==> config.mk <==
export PLATFORM = asap7
export DESIGN_NAME = scan_mux
export DESIGN_NICKNAME = d
export VERILOG_FILES = /design/src/rtl/scan_mux.sv
export SDC_FILE = /design/constraint.sdc
export NUM_CORES = 1
export LEC_CHECK = 0
export BUFFER_PORTS_ARGS = -buffer_cell BUFx2_ASAP7_75t_R
export CAP_MARGIN = 20
export CORE_MARGIN = 1
export CORE_UTILIZATION = 50
export CORNER = TC
export CTS_CLUSTER_DIAMETER = 15
export CTS_CLUSTER_SIZE = 24
export DETAILED_ROUTE_END_ITERATION = 16
export GPL_TIMING_DRIVEN = 0
export PLACE_DENSITY = 0.74
export RECOVER_POWER = 50
export SLEW_MARGIN = 30
export SYNTH_ARGS = -nofsm -noshare
export SYNTH_HDL_FRONTEND = slang
export SYNTH_SLANG_ARGS = --single-unit
==> constraint.sdc <==
# times in ps, capacitances in fF
create_clock -name clk -period 761 [get_ports clk]
set_clock_uncertainty 5 [all_clocks]
set_input_delay 114.15 -clock clk [delete_from_list [all_inputs] [get_ports clk]]
set_output_delay 114.15 -clock clk [all_outputs]
set_load 3 [all_outputs]
==> src/rtl/scan_mux.sv <==
`default_nettype none
// ============================================================================
//  Module   : scan_mux
//  Purpose  : Registered N-channel selector with a manual mode and a scan mode.
//             Manual mode picks one WIDTH-bit channel by index. Scan mode walks
//             through the enabled channels on its own and dwells SCAN_DIV
//             cycles on each one, for example to drive a multiplexed
//             seven-segment display.
//  Ports    : clk       - rising-edge clock
//             rst_n     - asynchronous active-low reset
//             data_in   - packed channels, channel k = [k*WIDTH +: WIDTH]
//             mode      - 0 = manual, 1 = scan
//             sel       - channel index used in manual mode
//             en_mask   - per-channel enable used in scan mode
//             hold      - scan mode: freeze the dwell counter and the index
//             y         - registered selected data
//             ch_idx    - registered current channel index
//             ch_onehot - registered one-hot of ch_idx, zero when not valid
//             valid     - registered, high when y carries a legal channel
//  Revision : 1.0 - initial release
// ============================================================================
module scan_mux #(
    parameter  int WIDTH    = 4,
    parameter  int CHANNELS = 8,
    parameter  int SCAN_DIV = 16,
    localparam int SEL_W    = $clog2(CHANNELS)
) (
    input  wire logic                      clk,
    input  wire logic                      rst_n,
    input  wire logic [CHANNELS*WIDTH-1:0] data_in,
    input  wire logic                      mode,
    input  wire logic [SEL_W-1:0]          sel,
    input  wire logic [CHANNELS-1:0]       en_mask,
    input  wire logic                      hold,
    output logic      [WIDTH-1:0]          y,
    output logic      [SEL_W-1:0]          ch_idx,
    output logic      [CHANNELS-1:0]       ch_onehot,
    output logic                           valid
);

    // A one-cycle dwell still needs a one-bit counter to keep the logic uniform.
    localparam int                 c_CNT_W    = (SCAN_DIV > 1) ? $clog2(SCAN_DIV) : 1;
    localparam logic [c_CNT_W-1:0] c_CNT_LAST = c_CNT_W'(SCAN_DIV - 1);
    localparam logic [SEL_W:0]     c_CH_LIM   = (SEL_W + 1)'(CHANNELS);
    // The wrap arithmetic carries two extra bits: cur + offset < 3*CHANNELS.
    localparam logic [SEL_W+1:0]   c_MOD      = (SEL_W + 2)'(CHANNELS);

    logic [WIDTH-1:0]    r_y;
    logic [SEL_W-1:0]    r_ch_idx;
    logic [CHANNELS-1:0] r_onehot;
    logic                r_valid;
    logic [c_CNT_W-1:0]  r_cnt;

    logic                w_cur_en;
    logic [SEL_W-1:0]    w_next;
    logic [SEL_W+1:0]    w_sum;
    logic [SEL_W-1:0]    w_idx_d;
    logic [c_CNT_W-1:0]  w_cnt_d;
    logic [SEL_W-1:0]    w_out_idx;
    logic                w_out_ok;
    logic [WIDTH-1:0]    w_y_d;
    logic [CHANNELS-1:0] w_onehot_d;

    // Current channel enable. An index at or beyond CHANNELS (possible after
    // manual mode) matches no channel and therefore reads as disabled.
    always_comb begin
        w_cur_en = 1'b0;
        for (int k = 0; k < CHANNELS; k++) begin
            if (r_ch_idx == SEL_W'(k)) begin
                w_cur_en = en_mask[k];
            end
        end
    end

    // Next enabled channel in circular order cur+1 .. cur+CHANNELS. Offsets
    // are walked from the farthest to the nearest so the nearest hit wins.
    // Offset CHANNELS lands back on cur, which covers the single-channel case.
    always_comb begin
        w_next = r_ch_idx;
        w_sum  = '0;
        for (int i = CHANNELS; i >= 1; i--) begin
            w_sum = {2'b00, r_ch_idx} + (SEL_W + 2)'(i);
            if (w_sum >= c_MOD) begin
                w_sum = w_sum - c_MOD;
            end
            if (w_sum >= c_MOD) begin
                w_sum = w_sum - c_MOD;
            end
            for (int k = 0; k < CHANNELS; k++) begin
                if ((w_sum == (SEL_W + 2)'(k)) && en_mask[k]) begin
                    w_next = SEL_W'(k);
                end
            end
        end
    end

    // Next-state selection for the index and dwell counter, plus the index
    // the registered outputs will present.
    always_comb begin
        w_idx_d   = r_ch_idx;
        w_cnt_d   = r_cnt;
        w_out_idx = r_ch_idx;
        w_out_ok  = 1'b0;
        if (!mode) begin
            w_idx_d   = sel;
            w_cnt_d   = '0;
            w_out_idx = sel;
            w_out_ok  = ({1'b0, sel} < c_CH_LIM);
        end else if (en_mask == '0) begin
            // Nothing to show: index and counter hold, outputs go invalid.
            w_out_ok = 1'b0;
        end else if (hold) begin
            // Frozen, but data keeps tracking the current channel if it is live.
            w_out_ok = w_cur_en;
        end else if (!w_cur_en || (r_cnt == c_CNT_LAST)) begin
            w_idx_d   = w_next;
            w_cnt_d   = '0;
            w_out_idx = w_next;
            w_out_ok  = 1'b1;
        end else begin
            w_cnt_d  = r_cnt + c_CNT_W'(1);
            w_out_ok = 1'b1;
        end
    end

    // Data and one-hot for the presented index.
    always_comb begin
        w_y_d      = '0;
        w_onehot_d = '0;
        for (int k = 0; k < CHANNELS; k++) begin
            if (w_out_ok && (w_out_idx == SEL_W'(k))) begin
                w_y_d         = data_in[k*WIDTH +: WIDTH];
                w_onehot_d[k] = 1'b1;
            end
        end
    end

    always_ff @(posedge clk or negedge rst_n) begin
        if (!rst_n) begin
            r_y      <= '0;
            r_ch_idx <= '0;
            r_onehot <= '0;
            r_valid  <= 1'b0;
            r_cnt    <= '0;
        end else begin
            r_y      <= w_y_d;
            r_ch_idx <= w_idx_d;
            r_onehot <= w_onehot_d;
            r_valid  <= w_out_ok;
            r_cnt    <= w_cnt_d;
        end
    end

    assign y         = r_y;
    assign ch_idx    = r_ch_idx;
    assign ch_onehot = r_onehot;
    assign valid     = r_valid;

endmodule
`default_nettype wire

* Word-level counts from Yosys, hierarchy flattened *
Cells that the tools add are included.

cells by class
  add/sub/neg operators = 25
  $lt $le $gt $ge = 16
  eq/ne operators = 73
  muxes and demuxes = 115
  reduce and logical (&&, ||, !) cells = 86

operators by type and width
  cell                 count
  $mux 3               68
  $eq 5x3->1 const B   32
  $eq 5x2->1 const B   16
  $mux 5               16
  $logic_and 1x1->1    72
  $mux 4               12
  $ge 5x4->1 const B   9
  $sub 5x4->5 const B  9
  $eq 5x1->1 const B   8
  $logic_not 5->1      8
  $sub 4x4->5 const B  7
  $ge 4x4->1 const B   7
  $eq 3x3->1 const B   8
  $mux 1               19
  $add 3x3->4 const B  4
  $eq 3x2->1 const B   4
  $add 3x2->4 const B  2
  $logic_not 8->1      1
  $eq 3x1->1 const B   2
  $logic_not 3->1      2
  $add 3x4->5 const B  1
  $add 3x1->4 const B  1
  $add 4x1->4 const B  1
  $eq 4x4->1 const B   1
  4 further kinds      5

storage, ports and cells
  flip-flop bits (word level) = 20
  input port bits = 47
  output and inout bits = 16
  word-level logic and storage cells = 320

* Longest topological paths before layout *
Gate-level depths: netlist of the first run.

  depth in word-level cells = 85
  gate-level depth with buffers = 19
  mapped depth without buffers = 16

* Least setup slack after synthesis of the first run *
Ideal clock, no wire load.

  path kind = input -> register
  from = in en_mask[7]
  to = reg r_y[0] (netlist: y[0])
  library setup time = 8.5 ps
  arrival time = 549.3 ps
  required time = 747.5 ps
  slack = 198.2 ps
  cell stages on the path = 16
  path buffers = 1
  cells stage by stage = BUFx2 INVx1 OR4x1 OA211x2 OA21x2 OA21x2 OR3x1 AO21x1 AO221x1 AO21x1 AO221x1 AOI21x1 OAI21x1 AND2x2 AO32x1 OR4x1

on the way
  longest elaborated chain between the ends = 72
  elaborated cells on any way between the ends = 100
  those cells by class = 7 x eq/ne; 73 x mux; 20 x reduce/logical

ends and longest elaborated chain
  what                  RTL line  text
  start, declared       33        input wire logic [CHANNELS-1:0] en_mask,
  $logic_and 1x1->1     90        if ((w_sum == (SEL_W + 2)'(k)) && en_mask[k]) begin
  $mux 3 (57 in a row)  90
  $mux 3 (4 in a row)   --
  $logic_not 3->1       131       if (w_out_ok && (w_out_idx == SEL_W'(k))) begin
  $logic_and 1x1->1     131
  $mux 4 (7 in a row)   131
  $mux 4 (*)            131
  named net w_y_d[0]    61        logic [WIDTH-1:0] w_y_d;
  end signal, assigned  146       r_y <= w_y_d;
  end, declared         48        logic [WIDTH-1:0] r_y;

The timed path passes the listed nets; every way through them passes the cells marked *.
A chain may end at the register's enable or synchronous reset.

* Final worst setup path of the first run *
  from = reg r_ch_idx[2] (netlist: ch_idx[2])
  to = reg r_y[3] (netlist: y[3])

on the way
  longest elaborated chain between the ends = 85
  elaborated cells on any way between the ends = 297
  those cells by class = 24 x add/sub; 16 x order compare; 70 x eq/ne; 103 x mux; 84 x reduce/logical

ends and longest elaborated chain
  what                                       RTL line  text
  start, declared                            49        logic [SEL_W-1:0] r_ch_idx;
  start signal, assigned                     147       r_ch_idx <= w_idx_d;
  $add 3x4->5                                82        w_sum = {2'b00, r_ch_idx} + (SEL_W + 2)'(i);
  $sub 5x4->5 or $ge 5x4->1 (tied branches)  84, 83
  $mux 5                                     83        if (w_sum >= c_MOD) begin
  $sub 5x4->5 or $ge 5x4->1 (tied branches)  87, 86
  $mux 5                                     86        if (w_sum >= c_MOD) begin
  $logic_not 5->1                            90
  $logic_and 1x1->1                          90
  $mux 3 (64 in a row)                       90
  $mux 3 (4 in a row)                        --
  $logic_not 3->1                            131
  $logic_and 1x1->1                          131
  $mux 4 (7 in a row)                        131
  $mux 4 (*)                                 131
  named net w_y_d[3]                         61

Marked as above.

==> results of run 1 <==
-- area by class of cell --
type / instances / area share
clock inverter: 1 / 0.001820
tie: 20 / 0.02183
buffer: 24 / 0.04803
inverter: 30 / 0.03457
tap: 58 / 0.04221
clock buffer: 3 / 0.005459
timing repair buffer: 60 / 0.1092
multi-input combinational: 206 / 0.5477
sequential: 20 / 0.1892
-- per-stage QoR --
stage          total power, uW  instance area (sq um)    util  hold WS (ps)  cells
3_5_place_dp             291.4                  39.77  0.6313         71.00    418
5_1_grt                  319.5                  40.07  0.6360         64.50    422
6_report                 307.7                  40.07  0.6360         63.62    422
2_1_floorplan            252.3                  33.71       -         65.98    300
3_3_place_gp             290.6                  39.77  0.6313         68.14    418
4_1_cts                  305.7                  40.07  0.6360         65.76    422
-- routing by layer --
layer / vias up / part of all wire
M5: 0 / 0.062
M4: 54 / 0.15
M1: 1195 / -
M7: - / 0
M3: 331 / 0.46
M2: 1612 / 0.33
M6: 0 / 0
-- how the worst max path moves through the flow --
| stage | startpoint | endpoint | slack [ps] | cells after the start |
|---|---|---|---|---|
| 2_1_floorplan | en_mask[7] | y[0] | 198 | 16 |
| 3_3_place_gp | en_mask[7] | y[0] | 166 | 16 |
| 3_5_place_dp | en_mask[7] | y[0] | 164 | 16 |
| 6_report | ch_idx[2] | y[3] | 186 | 18 |
| 4_1_cts | ch_idx[2] | y[0] | 192 | 18 |
| 5_1_grt | ch_idx[2] | y[3] | 169 | 18 |
-- critical path, stage by stage (launching register included) --
cell and delay [ps]:
DFFASRHQNx1 88, INVx2 32, AND3x1 29, BUFx2 33, AO221x1 33, AO221x1 20
AO21x1 19, AO21x1 19, AND4x1 30, OR3x1 17, AO21x1 18, AND4x1 29
AO221x1 28, BUFx2 31, INVx2 25, AND2x2 27, AO21x1 20, AO32x1 29
OR4x1 35
-- layout by cell type (no fill, tap or decap), drive strengths merged --
cell / n
OR3: 7
AO21: 25
AO222: 2
AOI211: 3
BUF: 87
OR4: 8
TIEHI: 20
AO221: 18
OA22: 1
AOI22: 5
OR2: 4
OA211: 4
INV: 31
OA21: 5
OR5: 1
AND3: 25
AND4: 6
AOI21: 3
AO32: 20
AO22: 3
AOI221: 1
NOR2: 9
NAND2: 11
OAI21: 6
AND2: 35
DFFASRHQN: 20
AO211: 1
XOR2: 2
NOR3: 1
-- flip-flops by register name, indices dropped and copies added, names as in the netlist --
| name | flops |
|---|---|
| ch_idx | 3 |
| ch_onehot | 8 |
| r_cnt | 4 |
| valid | 1 |
| y | 4 |
-- report_power, final --
group          switching [uW]  leakage, uW  internal, uW
clock                    10.0     0.000281          4.64
sequential               5.67      0.00321          40.6
combinational             129       0.0256           118
total                     145       0.0291           163
-- kinds of logic (layout without fill, tap and decap cells) --
group | Yosys count | count (layout)
buf+inv | 54 | 118
flops | 20 | 20
xor+xnor | 2 | 2
simple gates | 107 | 107
compound gates | 97 | 97
other cells | 1 | 20
==> impl_metrics.json, run 1 <==
{
  "power_density_mw_per_mm2": 7679,
  "ys.flop_type": "DFFASRHQNx1",
  "final_nets": 412,
  "wl_per_cell_microns": 2.012,
  "slew_violations": 0,
  "clock-sinks": 20,
  "wl_m3_microns": 391,
  "synth_comb_area_leader": "compound AO/OA/AOI/OAI gates",
  "hold_buffers": 0,
  "grt_max_degree": 21,
  "vias_per_cell": 7.564,
  "timing.rr.start": "ch_idx[2]",
  "finalSetupTns_ps": 0,
  "grt_pass1_vias": 3029,
  "yosysSeqAreaShare": 0.2306,
  "use_m3": 0.1998,
  "criticalPathCategory": "flop to flop",
  "synth_area_sq_um": 32.88,
  "drive_above_1_share": 0.4066,
  "cts_max_path_buffers": 2,
  "worst_slack_ps": 186.2,
  "fillCellCount": 389,
  "grt_usage": 0.1044,
  "synth_top_area_cell": "DFFASRHQNx1",
  "grt_pass1_wl_microns": 1377,
  "worstMarginPinSlew_ps": 89.23,
  "synth_cells": 281,
  "htree_levels": 1,
  "drt_iter0_drc": 107,
  "dieArea_sq_um": 102.2,
  "gp_congestion": 0.5598,
  "dieHeight_microns": 10.11,
  "synth_cell_types": 37,
  "synthTopCellsByArea": "DFFASRHQNx1 23%, AND2x2 8.8%, AO221x1 8.0%",
  "cts_resized": 0,
  "rrSetupSlack_ps": 186,
  "post-cts-setup-buffer-count": 0,
  "synth_common_cells": "33 x AND2x2, 27 x INVx1, 24 x AND3x1, 24 x AO21x1",
  "start_kind": "flop",
  "dp_hpwl_microns": 660.1,
  "post-route-period-util": 0.7554,
  "cts_root_buffer": "BUFx2",
  "yosys_warnings": 1,
  "cp.arrival_ps": 617,
  "m2Wirelength_microns": 276,
  "wirelength_microns": 849,
  "relSlewSlack": 0.7212,
  "rsz0062_at_grt": "no",
  "synth_adder_area_share": 0,
  "period_minus_slack_ps": 574.8,
  "multi_input_area_sq_um": 21.94,
  "coreArea_sq_um": 63.00,
  "async_flop_share": 1.000,
  "leakagePower_uw": 0.02913,
  "numCtsBuffers": 3,
  "synth-simple-area-share": 0.2998,
  "ir_drop_mv": 1.569,
  "initial_utilization": 0.5219,
  "ant_nets": 0,
  "status": "completed",
  "antennaDiodeCount": 0,
  "io_pins": 63,
  "globalRoutem4Util": 0.03204,
  "path_clk_slew_ps": 38,
  "cts_tree": "done",
  "die_x_microns": 10.11,
  "rows": 29,
  "synth_compound_area_frac": 0.3579,
  "hp-class": "primary input to asynchronous set/reset pin",
  "cap_violations": 0,
  "drc": 0,
  "area_growth_pct": 21.86,
  "m2_usage": 0.2403,
  "setup_viol": 0,
  "dp_slack_ps": 164.5,
  "clock_latency_ps": 49,
  "synth_xor_area_frac": 0.009756,
  "worstPathRequired_ps": 803,
  "synth-seq-cells": 20,
  "crit_path_max_fanout": 10,
  "busiest_layer": "M2",
  "r2r_end": "y[3]",
  "overflow": 0,
  "avgSynthCellArea_sq_um": 0.1170,
  "worstRegToRegCells": 18,
  "routed-wl-m4_microns": 127,
  "clock.fmax_ghz": 1.740,
  "crit_path_end_kind": "flop",
  "regArea_sq_um": 7.582,
  "hold_viol": 0,
  "port-buffer-count": 60,
  "yosysMostFrequentCell": "AND2x2",
  "vias": 3192,
  "firstDrtPassIters": 4,
  "synth_top_area_share": 0.2306
}
Note: power is estimated with default switching activity, not from simulation.
==> run 2, diff against run 1 <==
==> constraint.sdc (replaced) <==
# times in ps, capacitances in fF
create_clock -name clk -period 540 [get_ports clk]
set_clock_uncertainty 5 [all_clocks]
set_input_delay 81 -clock clk [delete_from_list [all_inputs] [get_ports clk]]
set_output_delay 81 -clock clk [all_outputs]
set_load 3 [all_outputs]
==> run 2 against run 1 <==
  * Sequential cell count stayed put
  * Core utilization rose by 4.7 points
  * Final cell count increased by 5.2%
  * Register-to-register slack got worse by 180 ps
  * Largest cell class unchanged
  * Hold slack worse by 33 ps
  * Routed wire length is 5.2% higher
  * Die area stayed put
  * Setup slack worse by 180 ps
  * Sequential share of layout area decreased by 1.3 points
  * Combinational power is 60% higher
  * Critical path depth decreased by 1
  * Largest power group unchanged
  * Highest routed layer unchanged
  * Via count is 3.6% higher
==> impl_metrics.json, run 2 (same netlist as run 1, synthesis figures left out) <==
{
  "setup_viol": 0,
  "overflow": 0,
  "coreArea_sq_um": 63.00,
  "hold_viol": 0,
  "wl_per_cell_microns": 2.011,
  "leakagePower_uw": 0.03347,
  "io_pins": 63,
  "htree_levels": 1,
  "initial_utilization": 0.5219,
  "drive_above_1_share": 0.4560,
  "grt_max_degree": 21,
  "clock_latency_ps": 48,
  "start_kind": "flop",
  "placed_cell_area_sq_um": 39.77,
  "period_minus_slack_ps": 531.5,
  "grt_usage": 0.1057,
  "fin_hold_ws_ps": 31.11,
  "vias_per_cell": 7.448,
  "grt_pass1_vias": 3097,
  "layout_common_cells": "76 x BUFx2, 31 x AND2x2, 26 x INVx1",
  "cts_root_buffer": "BUFx2",
  "dieHeight_microns": 10.11,
  "hold_buffers": 0,
  "area_growth_pct": 30.82,
  "gp_congestion": 0.5598,
  "largest_reg_flops": 8,
  "cap_violations": 0,
  "fin_util": 0.6827,
  "slew_violations": 0,
  "port-buffer-count": 60,
  "cts_max_path_buffers": 2,
  "relSlewSlack": 0.7225,
  "dieArea_sq_um": 102.2,
  "status": "completed",
  "crit_path_end_kind": "flop",
  "clock.fmax_ghz": 1.882,
  "antennaDiodeCount": 0,
  "regArea_sq_um": 7.582,
  "cp.arrival_ps": 573,
  "crit_path_max_fanout": 8,
  "rows": 29,
  "worstMarginPinSlew_ps": 88.79,
  "fillCellCount": 361,
  "die_x_microns": 10.11,
  "ant_nets": 0,
  "dp_hpwl_microns": 660.1,
  "drt_iter0_drc": 94,
  "drc": 0,
  "firstDrtPassIters": 4,
  "fin_area_sq_um": 43.01,
  "wirelength_microns": 893,
  "power_density_mw_per_mm2": 11180,
  "rsz0062_at_grt": "yes",
  "worstPathRequired_ps": 582,
  "multi_input_area_sq_um": 22.45,
  "clock-sinks": 20,
  "vias": 3307,
  "path_clk_slew_ps": 37,
  "cts_tree": "done",
  "grt_pass1_wl_microns": 1397,
  "post-route-period-util": 0.9842,
  "criticalPathCategory": "flop to flop",
  "layout_commonest_cell": "BUFx2",
  "hp-class": "primary input to asynchronous set/reset pin",
  "ir_drop_mv": 2.802,
  "numCtsBuffers": 3,
  "finalPower_uw": 480.9,
  "finalSetupTns_ps": 0,
  "final_nets": 434
}
[run 2: cell types whose count changed in the layout (fill, tap and decap cells not counted), sizes merged]
cell,before,now
BUF,87,109
[run 2: what timing repair did]
item	in CTS	in global routing
gates cloned	0	1
pin swaps	2	21
hold endpoints to repair	0	0
setup buffers	8	14
setup endpoints to repair	7	5
resized for setup	11	15
[run 2: report_power, final]
| part | internal, uW | total (uW) | switching (uW) | leakage [uW] |
|---|---|---|---|---|
| logic | 200 | 396 | 196 | 0.0300 |
| clock network | 6.54 | 20.5 | 14.0 | 0.000281 |
| registers | 57.2 | 63.9 | 6.76 | 0.00321 |
[run 2: per-stage QoR]
step	setup slack, ps	cells
floorplan	9.657	300
detailed placement	-23.99	418
finish	8.517	444
global placement	-25.50	418
CTS	1.934	430
global route	-3.743	444
[run 2: layout make-up]
| class | instances | share of cell area |
|---|---|---|
| clock inverters | 1 | 0.001695 |
| well taps | 58 | 0.03932 |
| inverters | 30 | 0.03356 |
| plain buffers | 23 | 0.05220 |
| clock buffers | 3 | 0.005085 |
| multi-input cells | 206 | 0.5220 |
| repair buffers | 83 | 0.1495 |
| flip-flops and latches | 20 | 0.1763 |
| tie cells | 20 | 0.02034 |
[run 2: critical path, stage by stage, from the launching register on]
cell	delay (ps)
DFFASRHQNx1	84
BUFx6f	28
NOR3x2	19
AO32x1	39
OR4x1	40
AO21x1	24
AO21x1	23
AO21x1	22
AND4x1	17
OR3x1	28
AO21x1	21
AND4x1	16
AO221x1	33
BUFx6f	23
BUFx3	21
AO21x1	19
AO32x1	31
OR4x1	33
[run 2: per-layer routing]
metal,wire [microns],share of wire,track usage,vias up
M1,-,-,-,1238
M2,270,0.30,0.2381,1651
M3,420,0.47,0.2047,352
M4,144,0.16,0.03528,66
M5,57,0.064,0.03762,0
M6,0,0,0,0
M7,0,0,0,-
[run 2: worst paths after layout]
path / startpoint / to / slack (ps) / depth (start not counted)
setup / recovery: ch_idx[2] / y[0] / 9 / 17
hold / removal: rst_n / ch_onehot[2] / 31 / 1
setup reg to reg: ch_idx[2] / y[0] / 9 / 17
hold reg to reg: r_cnt[1] / r_cnt[1] / 68 / 2
max in group asynchronous: rst_n / ch_idx[1] / 471 / 1
min in group clk: mode / r_cnt[0] / 51 / 2
==> run 3, diff against run 2 <==
--- a/config.mk
+++ b/config.mk
@@ -13,7 +13,6 @@
 export CTS_CLUSTER_DIAMETER = 15
 export CTS_CLUSTER_SIZE = 24
 export DETAILED_ROUTE_END_ITERATION = 16
-export GPL_TIMING_DRIVEN = 0
 export PLACE_DENSITY = 0.74
 export RECOVER_POWER = 50
 export SLEW_MARGIN = 30
==> run 3 against run 2 <==
  * Sequential power decreased by 1%
  * Register-to-register slack improved by 4 ps
  * Global-route usage decreased by 0.20 points
  * Setup slack improved by 3.7 ps
==> impl_metrics.json, run 3 (same netlist as run 1, synthesis figures left out) <==
{
  "leakagePower_uw": 0.03367,
  "layout_common_cells": "65 x BUFx2, 37 x BUFx3, 33 x AND2x2",
  "initial_utilization": 0.5219,
  "path_clk_slew_ps": 36,
  "criticalPathCategory": "flop to flop",
  "port-buffer-count": 62,
  "coreArea_sq_um": 63.00,
  "area_growth_pct": 31.40,
  "cp.arrival_ps": 555,
  "worstPathRequired_ps": 567,
  "drive_above_1_share": 0.4527,
  "dieHeight_microns": 10.11,
  "period_minus_slack_ps": 527.7,
  "crit_path_end_kind": "flop",
  "fillCellCount": 353,
  "vias": 3336,
  "start_kind": "flop",
  "rrSetupSlack_ps": 12,
  "grt_usage": 0.1037,
  "timing.rr.start": "ch_idx[2]",
  "use_m3": 0.2153,
  "crit_path_max_fanout": 5,
  "fin_area_sq_um": 43.20,
  "wirelength_microns": 906,
  "hold_viol": 0,
  "slew_violations": 0,
  "finalSetupTns_ps": 0,
  "placed_cell_area_sq_um": 40.97,
  "status": "completed",
  "die_x_microns": 10.11,
  "largest_reg_flops": 8,
  "wl_per_cell_microns": 2.018,
  "overflow": 0,
  "drc": 0,
  "io_pins": 63,
  "grt_max_degree": 21,
  "clock_latency_ps": 48,
  "relSlewSlack": 0.7161,
  "clock.fmax_ghz": 1.895,
  "drt_iter0_drc": 121,
  "numCtsBuffers": 3,
  "vias_per_cell": 7.430,
  "busiest_layer": "M2",
  "firstDrtPassIters": 4,
  "power_density_mw_per_mm2": 11270,
  "worstRegToRegCells": 16,
  "cap_violations": 0,
  "final_nets": 439,
  "startpoint": "ch_idx[2]",
  "setup_viol": 0,
  "hold_buffers": 0,
  "setup.worst_path.end": "y[1]",
  "ant_nets": 0,
  "rows": 29,
  "r2r_end": "y[1]",
  "gp_congestion": 0.5403,
  "grt_pass1_vias": 2973,
  "cts_root_buffer": "BUFx2",
  "worstMarginPinSlew_ps": 90.83,
  "globalRoutem4Util": 0.02352,
  "post-route-period-util": 0.9773,
  "grt_pass1_wl_microns": 1374,
  "layout_commonest_cell": "BUFx2",
  "clock-sinks": 20,
  "cts_tree": "done",
  "antennaDiodeCount": 0,
  "ir_drop_mv": 2.937,
  "dieArea_sq_um": 102.2,
  "hp-class": "primary input to asynchronous set/reset pin",
  "cts_max_path_buffers": 2,
  "dp_hpwl_microns": 667.2,
  "htree_levels": 1,
  "m2_usage": 0.2388
}
run 3: cell types whose count changed in the layout (fill, tap and decap cells not counted), moves of 2 or more:
cell | before | now
AND2x4 | 4 | 2
BUFx3 | 25 | 37
BUFx2 | 76 | 65
AO21x1 | 22 | 24
BUFx4f | 0 | 2
AND2x2 | 31 | 33
AO21x2 | 3 | 1
run 3: worst min path at each step:
stage	endpoint	slack [ps]	cells after the start
floorplan	ch_idx[0]	55	0
global placement	r_cnt[1]	69	2
detailed placement	r_cnt[3]	69	2
CTS	ch_onehot[2]	33	1
global route	ch_onehot[2]	33	1
finish	ch_onehot[2]	33	1
run 3: final cells by class:
| class | instances | area (sq um) | area share |
|---|---|---|---|
| multi-input combinational | 207 | 22.19 | 0.5137 |
| timing repair buffer | 108 | 9.010 | 0.2086 |
| sequential | 20 | 7.582 | 0.1755 |
| tap | 58 | 1.691 | 0.03915 |
| inverter | 30 | 1.458 | 0.03375 |
| tie | 20 | 0.8748 | 0.02025 |
| clock buffer | 3 | 0.2187 | 0.005062 |
| timing repair inverter | 2 | 0.1021 | 0.002362 |
| clock inverter | 1 | 0.07290 | 0.001687 |
run 3: metal layers:
layer  wire [microns]  vias to the layer above
M1                  -                     1252
M2                272                     1699
M3                448                      333
M4                142                       52
M5                 42                        0
M6                  0                        0
M7                  0                        -
run 3: worst max-delay path: stages, from the launching register on:
cell	delay, ps
DFFASRHQNx1	74
BUFx3	29
INVx4	11
OR4x1	45
OA211x2	41
OA21x2	25
OA21x2	24
OR3x1	27
AO21x1	20
AO221x1	28
AO21x1	21
AO221x1	31
AOI21x1	22
OA211x2	41
AND2x4	23
AO32x1	23
AO221x1	20
run 3: through the flow:
stage	instances	hold slack, ps	power [uW]	util	setup slack (ps)
global route	449	32.62	503.0	0.6857	-1.230
floorplan	300	54.84	355.5	-	9.657
finish	449	33.05	486.8	0.6857	12.26
detailed placement	428	69.41	426.3	0.6503	-9.140
global placement	428	68.59	425.6	0.6503	-9.407
CTS	435	33.00	452.3	0.6600	7.929
run 3: power by group:
part	internal (uW)	switching [uW]	total [uW]	leakage (uW)
clock network	6.55	14.4	20.9	0.000281
logic	205	197	403	0.0302
registers	57.1	6.07	63.2	0.00321
total	269	218	487	0.0337
run 3: repair_timing:
item | in CTS | in global routing
gates cloned | 0 | 3
endpoints found under the setup margin | 4 | 4
hold endpoints to repair | 0 | 0
setup buffers | 3 | 11
gates resized for setup | 0 | 14
pin swaps | 0 | 16
